$ cat config.mk
export PLATFORM = ihp-sg13g2
export DESIGN_NAME = alu
export DESIGN_NICKNAME = d
export VERILOG_FILES = /design/src/rtl/alu.sv
export SDC_FILE = /design/constraint.sdc
export NUM_CORES = 1
export LEC_CHECK = 0
export BUFFER_PORTS_ARGS = -buffer_cell sg13g2_buf_2
export CORE_MARGIN = 20
export CORE_UTILIZATION = 50
export CTS_CLUSTER_SIZE = 4
export DETAILED_ROUTE_END_ITERATION = 12
export PLACE_DENSITY = 0.64
export RECOVER_POWER = 100
export REMOVE_ABC_BUFFERS = 1
export SETUP_SLACK_MARGIN = 0.4
export SKIP_CTS_REPAIR_TIMING = 1
export SLEW_MARGIN = 5
export SYNTH_ARGS = -nofsm -noshare
export SYNTH_HDL_FRONTEND = slang
export SYNTH_SLANG_ARGS = --single-unit
$ cat constraint.sdc
create_clock -name clk -period 2.7 [get_ports clk]
set_input_delay 0.27 -clock clk [delete_from_list [all_inputs] [get_ports clk]]
set_output_delay 0.27 -clock clk [all_outputs]
set_load 0.02 [all_outputs]
$ cat src/rtl/alu.sv
// Registered 32-bit ALU: eight operations on A/B selected by ALUOp, with the
// result, zero and signed-overflow flags captured one cycle after the operands.
module alu #(
    parameter int WIDTH = 32
) (
    input  logic             clk,
    input  logic             reset,
    input  logic [WIDTH-1:0] A,
    input  logic [WIDTH-1:0] B,
    input  logic [2:0]       ALUOp,
    output logic [WIDTH-1:0] C,
    output logic             zero,
    output logic             overflow
);

    localparam logic [2:0] OP_ADD = 3'b000;
    localparam logic [2:0] OP_SUB = 3'b001;
    localparam logic [2:0] OP_AND = 3'b010;
    localparam logic [2:0] OP_OR  = 3'b011;
    localparam logic [2:0] OP_SRL = 3'b100;
    localparam logic [2:0] OP_SRA = 3'b101;
    localparam logic [2:0] OP_XOR = 3'b110;
    localparam logic [2:0] OP_SLT = 3'b111;

    // Overflow when both addends share a sign the sum does not.
    function automatic logic add_ovf(input logic signed [WIDTH-1:0] a,
                                     input logic signed [WIDTH-1:0] b,
                                     input logic signed [WIDTH-1:0] s);
        return (a[WIDTH-1] == b[WIDTH-1]) && (s[WIDTH-1] != a[WIDTH-1]);
    endfunction

    function automatic logic sub_ovf(input logic signed [WIDTH-1:0] a,
                                     input logic signed [WIDTH-1:0] b,
                                     input logic signed [WIDTH-1:0] d);
        return (a[WIDTH-1] != b[WIDTH-1]) && (d[WIDTH-1] != a[WIDTH-1]);
    endfunction

    logic signed [WIDTH-1:0] a_s;
    logic signed [WIDTH-1:0] b_s;
    logic signed [WIDTH-1:0] sum;
    logic signed [WIDTH-1:0] diff;
    logic [4:0]              shamt;
    logic                    lt;

    logic [WIDTH-1:0] res_p0;
    logic             ovf_p0;

    logic [WIDTH-1:0] c_p1;
    logic             zero_p1;
    logic             ovf_p1;

    assign a_s   = A;
    assign b_s   = B;
    assign sum   = a_s + b_s;
    assign diff  = a_s - b_s;
    assign shamt = B[4:0];
    // Direct signed compare, so a wrapped A-B never corrupts slt.
    assign lt    = (a_s < b_s);

    always_comb begin
        res_p0 = '0;
        ovf_p0 = 1'b0;
        unique case (ALUOp)
            OP_ADD: begin
                res_p0 = sum;
                ovf_p0 = add_ovf(a_s, b_s, sum);
            end
            OP_SUB: begin
                res_p0 = diff;
                ovf_p0 = sub_ovf(a_s, b_s, diff);
            end
            OP_AND: res_p0 = A & B;
            OP_OR:  res_p0 = A | B;
            OP_SRL: res_p0 = A >> shamt;
            OP_SRA: res_p0 = a_s >>> shamt;
            OP_XOR: res_p0 = A ^ B;
            OP_SLT: res_p0 = {{(WIDTH-1){1'b0}}, lt};
            default: res_p0 = '0;
        endcase
    end

    // ---- stage p0 -> p1: result register ----
    always_ff @(posedge clk) begin
        if (reset) begin
            c_p1    <= '0;
            zero_p1 <= 1'b1;
            ovf_p1  <= 1'b0;
        end else begin
            c_p1    <= res_p0;
            zero_p1 <= (res_p0 == '0);
            ovf_p1  <= ovf_p0;
        end
    end

    assign C        = c_p1;
    assign zero     = zero_p1;
    assign overflow = ovf_p1;

endmodule

Word-level counts from Yosys, hierarchy flattened
Index checks and enable logic that the tools add are counted.
{"block": "op_classes", "n_addsub": 2, "n_mul": 0, "div_mod_pow": 0, "magnitude_cmp": 1, "eq_ne": 11, "shifts": 2, "mux": 2, "n_bitwise": 3, "reduce_logical": 4}
{"cell": "32-bit one-hot mux with 8 select lines", "count": 1}
{"cell": "32-bit adder", "count": 1}
{"cell": "32-bit AND", "count": 1}
{"cell": "32-bit logical NOT", "count": 1}
{"cell": "32-bit less-than comparator", "count": 1}
{"cell": "32-bit bitwise OR", "count": 1}
{"cell": "32-bit by 5-bit >> shifter with 32-bit output", "count": 1}
{"cell": "32-bit by 5-bit >>> shifter with 32-bit output", "count": 1}
{"cell": "32-bit subtractor", "count": 1}
{"cell": "32-bit bitwise XOR", "count": 1}
{"cell": "3-bit == test (second input constant)", "count": 4}
{"cell": "3-bit by 2-bit == test with 1-bit output (second input constant)", "count": 2}
{"cell": "3-bit by 1-bit == test with 1-bit output (second input constant)", "count": 1}
{"cell": "3-bit logical NOT", "count": 1}
{"cell": "1-bit != test", "count": 3}
{"cell": "1-bit logical AND", "count": 2}
{"cell": "1-bit one-hot mux with 2 select lines", "count": 1}
{"cell": "1-bit == test", "count": 1}
{"block": "word_totals", "reg_bits": 34, "latch_bits": 0, "ram_bits": 0, "rom_bits": 0, "in_bits": 69, "mem_count": 0}

Longest topological paths before layout
Gate-level depths: netlist (run 1).
{"block": "logic_depth", "word_depth": 4, "mapped_depth": 19, "mapped_depth_nobuf": 13}

Least setup slack after synthesis (run 1)
OpenSTA, ideal clock, no wires.
{"block": "synth_path", "kind": "input to register", "startpoint": "input port B[1]", "endpoint": "register zero_p1, in the netlist zero", "arrival_time_ns": 2.276, "setup_slack_ns": 0.301, "stages": 15, "n_path_buf": 3, "cell_sequence": "buf_8 inv_2 buf_8 buf_1 mux4_1 a22oi_1 nand2b_1 or4_1 nor4_1 and4_1 and4_1 nand4_1 nor4_2 nand4_1 a21oi_2"}
{"block": "synth_via", "elab_chain_cells": 3, "elab_cells_between_ends": 10}
{"element": "start: declaration", "line": "9", "rtl": "input logic [WIDTH-1:0] B,"}
{"element": "32-bit subtractor (tied with other cells)", "line": "55", "rtl": "assign diff = a_s - b_s;"}
{"element": "32-bit one-hot mux with 8 select lines *", "line": "63", "rtl": "unique case (ALUOp)"}
{"element": "32-bit logical NOT *", "line": "90", "rtl": "zero_p1 <= (res_p0 == '0);"}
{"element": "end signal: assignment", "line": "90"}
{"element": "end: declaration", "line": "49", "rtl": "logic zero_p1;"}
Mark *: on every way between the ends. The rest lies on a longest branch, timed or not.
A chain may end at the register's enable or synchronous reset.

Final worst setup path (run 1)
Same ends and word-level chain as after synthesis.

==> results.ini, run 1 <==
[cts]
cts_made_buffers=9
cts_tree=built
cts-root-buf=buf_8
cts_sinks=34
cts.clk_slew.worst_paths_ns=0.03
cts.path.max_buffers=2
cts_htree_levels=3

[floorplan]
tap_cells=0
rows=49
die_area_um2=52200
coreArea_um2=34900
initial_utilization_pct=51.0
num_io_pins=103
die-height_um=229
die_w_um=229

[logic_synthesis]
ys_warn_count=1
synth.distinct_cells=46
yosysSeqAreaShare_pct=9.37
avgSynthCellArea_um2=11.3
synthCells=1567
yosys_register_bits=34
synth_area_um2=17800

[sta]
tightest_slew_ns=0.462
drv_fanout=0
min_period_over_period_pct=98.7
fin_crit_ns=2.67
setup_viol=0
hold_violations=0
slew_headroom_pct=81.6
rsz0062_at_grt=true
max_freq_mhz=375
drv_slew=0

[pwr]
finalPower_mw=2.55
power_density_nw_per_um2=128
vdd_ir_drop_max_uv=2320
p_leak_nw=1010

[global_route]
antenna_found_initial=0
grt_overflow_total=0
grt_pass1_vias=11924
grt_start_max_net_pins=9
grt_usage_pct=13.4
grt_pass1_wl_um=81100

[drt]
wire_per_inst_um=29.3
vias=12856
via_per_inst=6.90
drc=0
first_pass_iters=5
wirelength_um=54600
drt_iter0_drc=1065
ant_nets=0

[placed_design]
portBuffers=102
routabilityCongestion=0.573
dp_hpwl_um=45100

[final_layout]
layout.nets=1927
utilization_pct=57.3
area_growth_pct=12.3
diodes=0
final_layout_size_suffix_gt1_share_pct=11.7

[status]
status=finished clean

[run]
cap_viol_max_count=0

[setup_path]
critPathLaunchType=input pin
cp_data_arrival_time_ns=2.73
worst-path-max-fanout=6
critPathCaptureType=flop
worstSetupPathType=in2reg
required_ns=2.76

[worst_hold_path]
hold_path_class=in2reg

-- cell usage after synthesis (all sizes together) --
| cell | instances | area, um2 |
|---|---|---|
| dfrbpq | 34 | 1670 |
| nor4 | 25 | 316 |
| mux4 | 24 | 914 |
| buf | 228 | 2530 |
| or3 | 10 | 131 |
| a21o | 40 | 508 |
| nor2 | 186 | 1360 |
| nand3 | 47 | 426 |
| a221oi | 60 | 871 |
| and2 | 43 | 390 |
| inv | 52 | 296 |
| o21ai | 173 | 1570 |
| nor3 | 68 | 624 |
| nand2b | 47 | 432 |
| tiehi | 1 | 7.26 |
| a22oi | 39 | 423 |
| a21oi | 141 | 1330 |
| or2 | 35 | 325 |
| nand3b | 10 | 127 |
| nand4 | 33 | 359 |
| and3 | 11 | 140 |
| nor2b | 31 | 285 |
| xor2 | 20 | 290 |
| xnor2 | 21 | 305 |
| mux2 | 56 | 1020 |
| or4 | 12 | 181 |
| and4 | 10 | 149 |
| nand2 | 110 | 809 |
-- cell usage in the layout (no fill, tap or decap), types with 9 or more instances in the layout --
cell type / instances
tiehi: 34
nor4_2: 9
nor2b_1: 29
nand3b_1: 10
buf_8: 22
nand2_1: 106
and2_1: 43
a21oi_2: 11
and3_1: 11
mux2_1: 53
mux4_1: 24
buf_4: 9
nor2_1: 180
xor2_1: 20
buf_1: 332
xnor2_1: 21
dfrbpq_1: 34
or2_1: 31
nand4_1: 33
inv_1: 51
nand2b_1: 45
buf_2: 117
nor4_1: 16
nand3_1: 47
o21ai_1: 173
nor3_1: 62
a21o_1: 39
a22oi_1: 39
a21oi_1: 130
a221oi_1: 60
-- worst max-delay path, cell delays in order --
cell and delay [ns]:
buf_2 0.07, inv_2 0.04, buf_2 0.14, buf_1 0.19, mux2_1 0.21, o21ai_1 0.11, a21o_1 0.14, nand4_1 0.12
or3_1 0.19, nor4_2 0.18, and4_1 0.18, and4_2 0.21, nand4_1 0.17, nor4_2 0.23, nand4_1 0.18, a21oi_2 0.08
-- layout make-up --
| type | count | area (um2) |
|---|---|---|
| Inverter | 52 | 299 |
| Sequential cell | 34 | 1670 |
| Tie cell | 34 | 247 |
| Timing Repair Buffer | 475 | 4090 |
| Multi-Input combinational cell | 1252 | 13400 |
| Fill cell | 2139 | 14900 |
| Clock inverter | 6 | 32.7 |
| Clock buffer | 9 | 212 |
-- state kept, by name, summed over array words and instances, names as in the netlist --
| signal | count |
|---|---|
| C | 32 |
| zero | 1 |
| overflow | 1 |
-- path summary, 6_finish.rpt --
check	startpoint	to	slack (ns)	cells past startpoint
worst max-delay path	B[1]	zero	0.03	16
worst min-delay path	reset	zero	0.34	3
-- power breakdown --
part	internal [mW]	switching, mW
logic	0.558	0.817
clock network	0.251	0.176
registers	0.741	0.00603
-- logic make-up after synthesis --
| kind of cell | after synthesis | share of synthesized area (%) |
|---|---|---|
| AND/OR/NAND/NOR | 678 | 34.0 |
| AO/OA/AOI/OAI | 453 | 26.4 |
| buffers and inverters | 280 | 15.9 |
| multiplexers | 80 | 10.9 |
| XOR/XNOR | 41 | 3.35 |
| flip-flops | 34 | 9.37 |
| other | 1 | 0.0408 |
-- stage by stage --
| step | instance area [um2] | setup TNS, ns | cells | setup WS (ns) | hold slack [ns] |
|---|---|---|---|---|---|
| after floorplan | 15500 | -0.0535 | 1372 | -0.0535 | 0.323 |
| after global placement | 18800 | -0.198 | 1789 | -0.198 | 0.512 |
| after detailed placement | 18800 | -0.246 | 1790 | -0.246 | 0.512 |
| after CTS | 19100 | -0.0987 | 1805 | -0.0987 | 0.324 |
| after global routing | 20000 | -0.0297 | 1862 | -0.0297 | 0.339 |
| final | 20000 | 0 | 1862 | 0.0344 | 0.343 |
-- metal layers --
layer | track usage [%] | vias to the layer above | wire length [um]
Metal1 | - | 6115 | -
Metal2 | 30.7 | 5925 | 23700
Metal3 | 23.0 | 788 | 25700
Metal4 | 0.669 | 28 | 4840
Metal5 | 0.141 | - | 321
Power figures use the tool's default switching activity.
==> inputs of run 2 (changes only) <==
PLACE_DENSITY = 0.68   (was 0.64)
SLEW_MARGIN = default   (was 5)
==> results.ini, run 2 (synthesis results as in run 1) <==
[status]
status=finished clean

[global_route]
grt_pass1_vias=11877  ; -0.39%
grt_overflow_total=0  ; unchanged
grt_start_max_net_pins=9  ; unchanged
antenna_found_initial=0  ; unchanged
busiest_layer=Metal2
grt_usage_pct=13.3  ; -0.095 points
grtUsagemetal3_pct=21.8  ; -1.1 points
grt_pass1_wl_um=80900  ; -0.22%
use_metal4_pct=0.457  ; -0.21 points
grtUsagemetal2_pct=31.9  ; +1.2 points

[sta]
fin_crit_ns=2.66  ; -0.00840 ns
drv_fanout=0  ; unchanged
setup_viol=0  ; unchanged
max_freq_mhz=376  ; +0.32%
tns_ns=0  ; unchanged
drv_slew=0  ; unchanged
rsz0062_at_grt=true
tightest_slew_ns=0.403  ; -0.0593 ns
fin_ws_ns=0.0428  ; +0.00840 ns
slew_headroom_pct=83.9  ; +2.4 points
min_period_over_period_pct=98.4  ; -0.31 points
hold_violations=0  ; unchanged

[pwr]
power_density_nw_per_um2=129  ; +0.68%
finalPower_mw=2.54  ; -0.48%
p_leak_nw=1010  ; +0.74%
vdd_ir_drop_max_uv=8310  ; +260%

[run]
cap_viol_max_count=0  ; unchanged

[setup_path]
worst-path-max-fanout=8  ; +2
cp_data_arrival_time_ns=2.72  ; about the same
critPathCaptureType=flop
critPathLaunchType=input pin
required_ns=2.76  ; about the same
worstSetupPathType=in2reg

[floorplan]
coreArea_um2=34900  ; unchanged
die_w_um=229  ; unchanged
die-height_um=229  ; unchanged
rows=49  ; unchanged
num_io_pins=103  ; unchanged
die_area_um2=52200  ; unchanged
tap_cells=0  ; unchanged
initial_utilization_pct=51.0  ; unchanged

[cts]
cts_htree_levels=3  ; unchanged
cts-root-buf=buf_8
cts.clk_slew.worst_paths_ns=0.03  ; about the same
cts.path.max_buffers=2  ; unchanged
cts_sinks=34  ; unchanged
cts_made_buffers=9  ; unchanged
cts_tree=built

[final_layout]
fillers=2197  ; +2.7%
multiInputGateArea_um2=13400  ; -0.27%
final_cells=1839  ; -1.2%
layout_commonest_cell=buf_1
final_cell_mix=325 x buf_1, 180 x nor2_1, 173 x o21ai_1
diodes=0  ; unchanged
seq_area_um2=1670  ; unchanged
final_layout_size_suffix_gt1_share_pct=10.6  ; -1.1 points
area_growth_pct=11.0
largest_reg_flops=32  ; unchanged
layout.nets=1904  ; -1.2%
utilization_pct=56.6  ; -0.66 points

[worst_hold_path]
hold_path_class=in2reg

[placed_design]
portBuffers=102  ; unchanged
dp_hpwl_um=45100  ; -0.14%
dp_slack_ns=-0.210  ; +0.0368 ns
place_inst=1784  ; -0.34%
routabilityCongestion=0.623  ; +8.7%

[drt]
drc=0  ; unchanged
via_per_inst=7.07  ; +2.4%
vias=12996  ; +1.1%
drt_iter0_drc=1085  ; +1.9%
first_pass_iters=5  ; unchanged
wirelength_um=54300  ; -0.56%
wire_per_inst_um=29.5  ; +0.68%
ant_nets=0  ; unchanged

## run 2: final cells by class
type                    count  share of cell area, %
tie cells                  34                   1.25
repair buffers            452                   19.7
inverters                  52                   1.51
clock buffers               9                   1.08
flip-flops and latches     34                   8.44
clock inverters             6                  0.166
multi-input cells        1252                   67.8
## run 2: path summary, 6_finish.rpt
check	from	end	slack [ns]	depth (start not counted)
setup / recovery	B[0]	zero	0.04	17
hold / removal	reset	C[30]	0.29	2
## run 2: worst max-delay path: stages
cell and delay [ns]:
buf_16 0.05, buf_16 0.06, buf_16 0.08, buf_16 0.07, mux2_1 0.17, mux4_1 0.27, a22oi_1 0.11, nand2b_1 0.10
nand4_1 0.11, or3_1 0.19, nor4_2 0.18, and4_1 0.17, and4_1 0.19, nand4_1 0.21, nor4_2 0.22, nand4_1 0.18
a21oi_2 0.08
## run 2: power by group
part           internal, mW  switching, mW
Combinational         0.550          0.812
Clock                 0.251          0.176
Sequential            0.741        0.00628
Total                  1.54          0.994
## run 2: routing by layer
layer / wire length [um] / share of wire, %
Metal4: 5180 / 9.5
Metal3: 24700 / 45
Metal5: 386 / 0.71
Metal2: 24000 / 44
## run 2: metrics by stage
stage	instance area [um2]	hold WS (ns)
detailed placement	18900	0.476
finish	19700	0.287
CTS	19100	0.275
floorplan	15500	0.323
global route	19700	0.279
global placement	18900	0.478
==> inputs of run 3 (changes only) <==
clock period = 3.43 ns   (was 2.7 ns; I/O delays follow)
==> results.ini, run 3 (synthesis results as in run 1) <==
[status]
status=finished clean

[worst_hold_path]
hold_path_class=in2reg
hold_start=reset

[global_route]
antenna_found_initial=0  ; unchanged
grt_usage_pct=13.0  ; -0.36 points
grt_start_max_net_pins=9  ; unchanged
grt_pass1_vias=11196  ; -5.7%
grt_overflow_total=0  ; unchanged
grt_pass1_wl_um=78300  ; -3.3%

[placed_design]
routabilityCongestion=0.620  ; -0.40%
place_area_um2=17700  ; -6.1%
dp_slack_ns=0.212  ; +0.421 ns
portBuffers=102  ; unchanged
dp_hpwl_um=43700  ; -3.1%

[floorplan]
num_io_pins=103  ; unchanged
tap_cells=0  ; unchanged
die_area_um2=52200  ; unchanged
die-height_um=229  ; unchanged
die_w_um=229  ; unchanged
rows=49  ; unchanged
coreArea_um2=34900  ; unchanged
initial_utilization_pct=51.0  ; unchanged

[setup_path]
crit_start=B[0]
worstSetupPathType=in2reg
cp_data_arrival_time_ns=3.09  ; +0.37 ns
critPathCaptureType=flop
required_ns=3.48  ; +0.72 ns
critPathLaunchType=input pin
worst-path-max-fanout=8  ; unchanged

[pwr]
power_density_nw_per_um2=105  ; -19%
vdd_ir_drop_max_uv=1830  ; -78%
p_leak_nw=1110  ; +9.3%

[sta]
fin_crit_ns=3.03
tns_ns=0  ; unchanged
fin_ws_ns=0.398  ; +0.355 ns
drv_slew=0  ; unchanged
min_period_over_period_pct=88.4
setup_viol=0  ; unchanged
max_freq_mhz=330
slew_headroom_pct=79.7  ; -4.2 points
drv_fanout=0  ; unchanged
tightest_slew_ns=0.508  ; +0.105 ns
rsz0062_at_grt=false
hold_violations=0  ; unchanged

[drt]
wire_per_inst_um=31.2  ; +5.9%
first_pass_iters=6  ; +1
vias=12132  ; -6.6%
drc=0  ; unchanged
via_per_inst=7.26  ; +2.8%
wirelength_um=52200  ; -3.9%
ant_nets=0  ; unchanged
drt_iter0_drc=1221  ; +13%

[cts]
cts.clk_slew.worst_paths_ns=0.03  ; about the same
cts_tree=built
cts_made_buffers=9  ; unchanged
cts.path.max_buffers=2  ; unchanged
cts-root-buf=buf_8
cts_htree_levels=3  ; unchanged
cts_sinks=34  ; unchanged

[run]
cap_viol_max_count=0  ; unchanged

[final_layout]
fillers=2221  ; +1.1%
final_area_um2=18000  ; -8.9%
final_cell_mix=205 x buf_1, 184 x nor2_1, 173 x o21ai_1
diodes=0  ; unchanged
layout.nets=1735  ; -8.9%
utilization_pct=51.6  ; -5.1 points
area_growth_pct=1.09
largest_reg_flops=32  ; unchanged
layout_commonest_cell=buf_1
final_layout_size_suffix_gt1_share_pct=7.72  ; -2.9 points

==> run 3: cell types whose count changed in the layout (fill, tap and decap cells not counted), sizes merged <==
cell / previous run / this run
buf: 461 / 292
==> run 3: critical path, stage by stage <==
cell and delay [ns]:
buf_1 0.20, nand2b_1 0.27, o21ai_1 0.12, a22oi_1 0.17
o21ai_1 0.18, buf_1 0.16, a21oi_2 0.12, a21oi_2 0.19
mux2_1 0.21, nor4_1 0.25, and4_1 0.23, nand4_1 0.13
nor4_2 0.25, nand4_1 0.18, a21oi_2 0.09
==> run 3: worst paths after layout <==
path | endpoint | slack, ns | cells past startpoint
worst min-delay path | C[26] | 0.31 | 2
worst max-delay path | zero | 0.40 | 15
==> run 3: metal layers <==
metal / wire length [um] / track usage [%]
Metal2: 22100 / 30.1
Metal3: 24500 / 21.8
Metal4: 5190 / 0.779
Metal5: 339 / 0.0670
==> run 3: final cells by class <==
| type | count | area, um2 | share of cell area (%) |
|---|---|---|---|
| Multi-Input combinational cell | 1252 | 13300 | 74.0 |
| Timing Repair Buffer | 283 | 2230 | 12.4 |
| Sequential cell | 34 | 1670 | 9.27 |
| Inverter | 52 | 296 | 1.65 |
| Tie cell | 34 | 247 | 1.37 |
| Clock buffer | 9 | 212 | 1.18 |
| Clock inverter | 6 | 32.7 | 0.182 |
==> run 3: power by group <==
part | internal [mW] | switching (mW)
Sequential | 0.583 | 0.00424
Clock | 0.198 | 0.134
Combinational | 0.356 | 0.606
==> run 3: metrics by stage <==
step / total power [mW] / hold slack, ns / std cells
3_3_place_gp: 1.51 / 0.511 / 1650
5_1_grt: 1.98 / 0.292 / 1670
2_1_floorplan: 1.16 / 0.396 / 1372
3_5_place_dp: 1.53 / 0.506 / 1650
6_report: 1.88 / 0.315 / 1670
4_1_cts: 1.87 / 0.301 / 1665
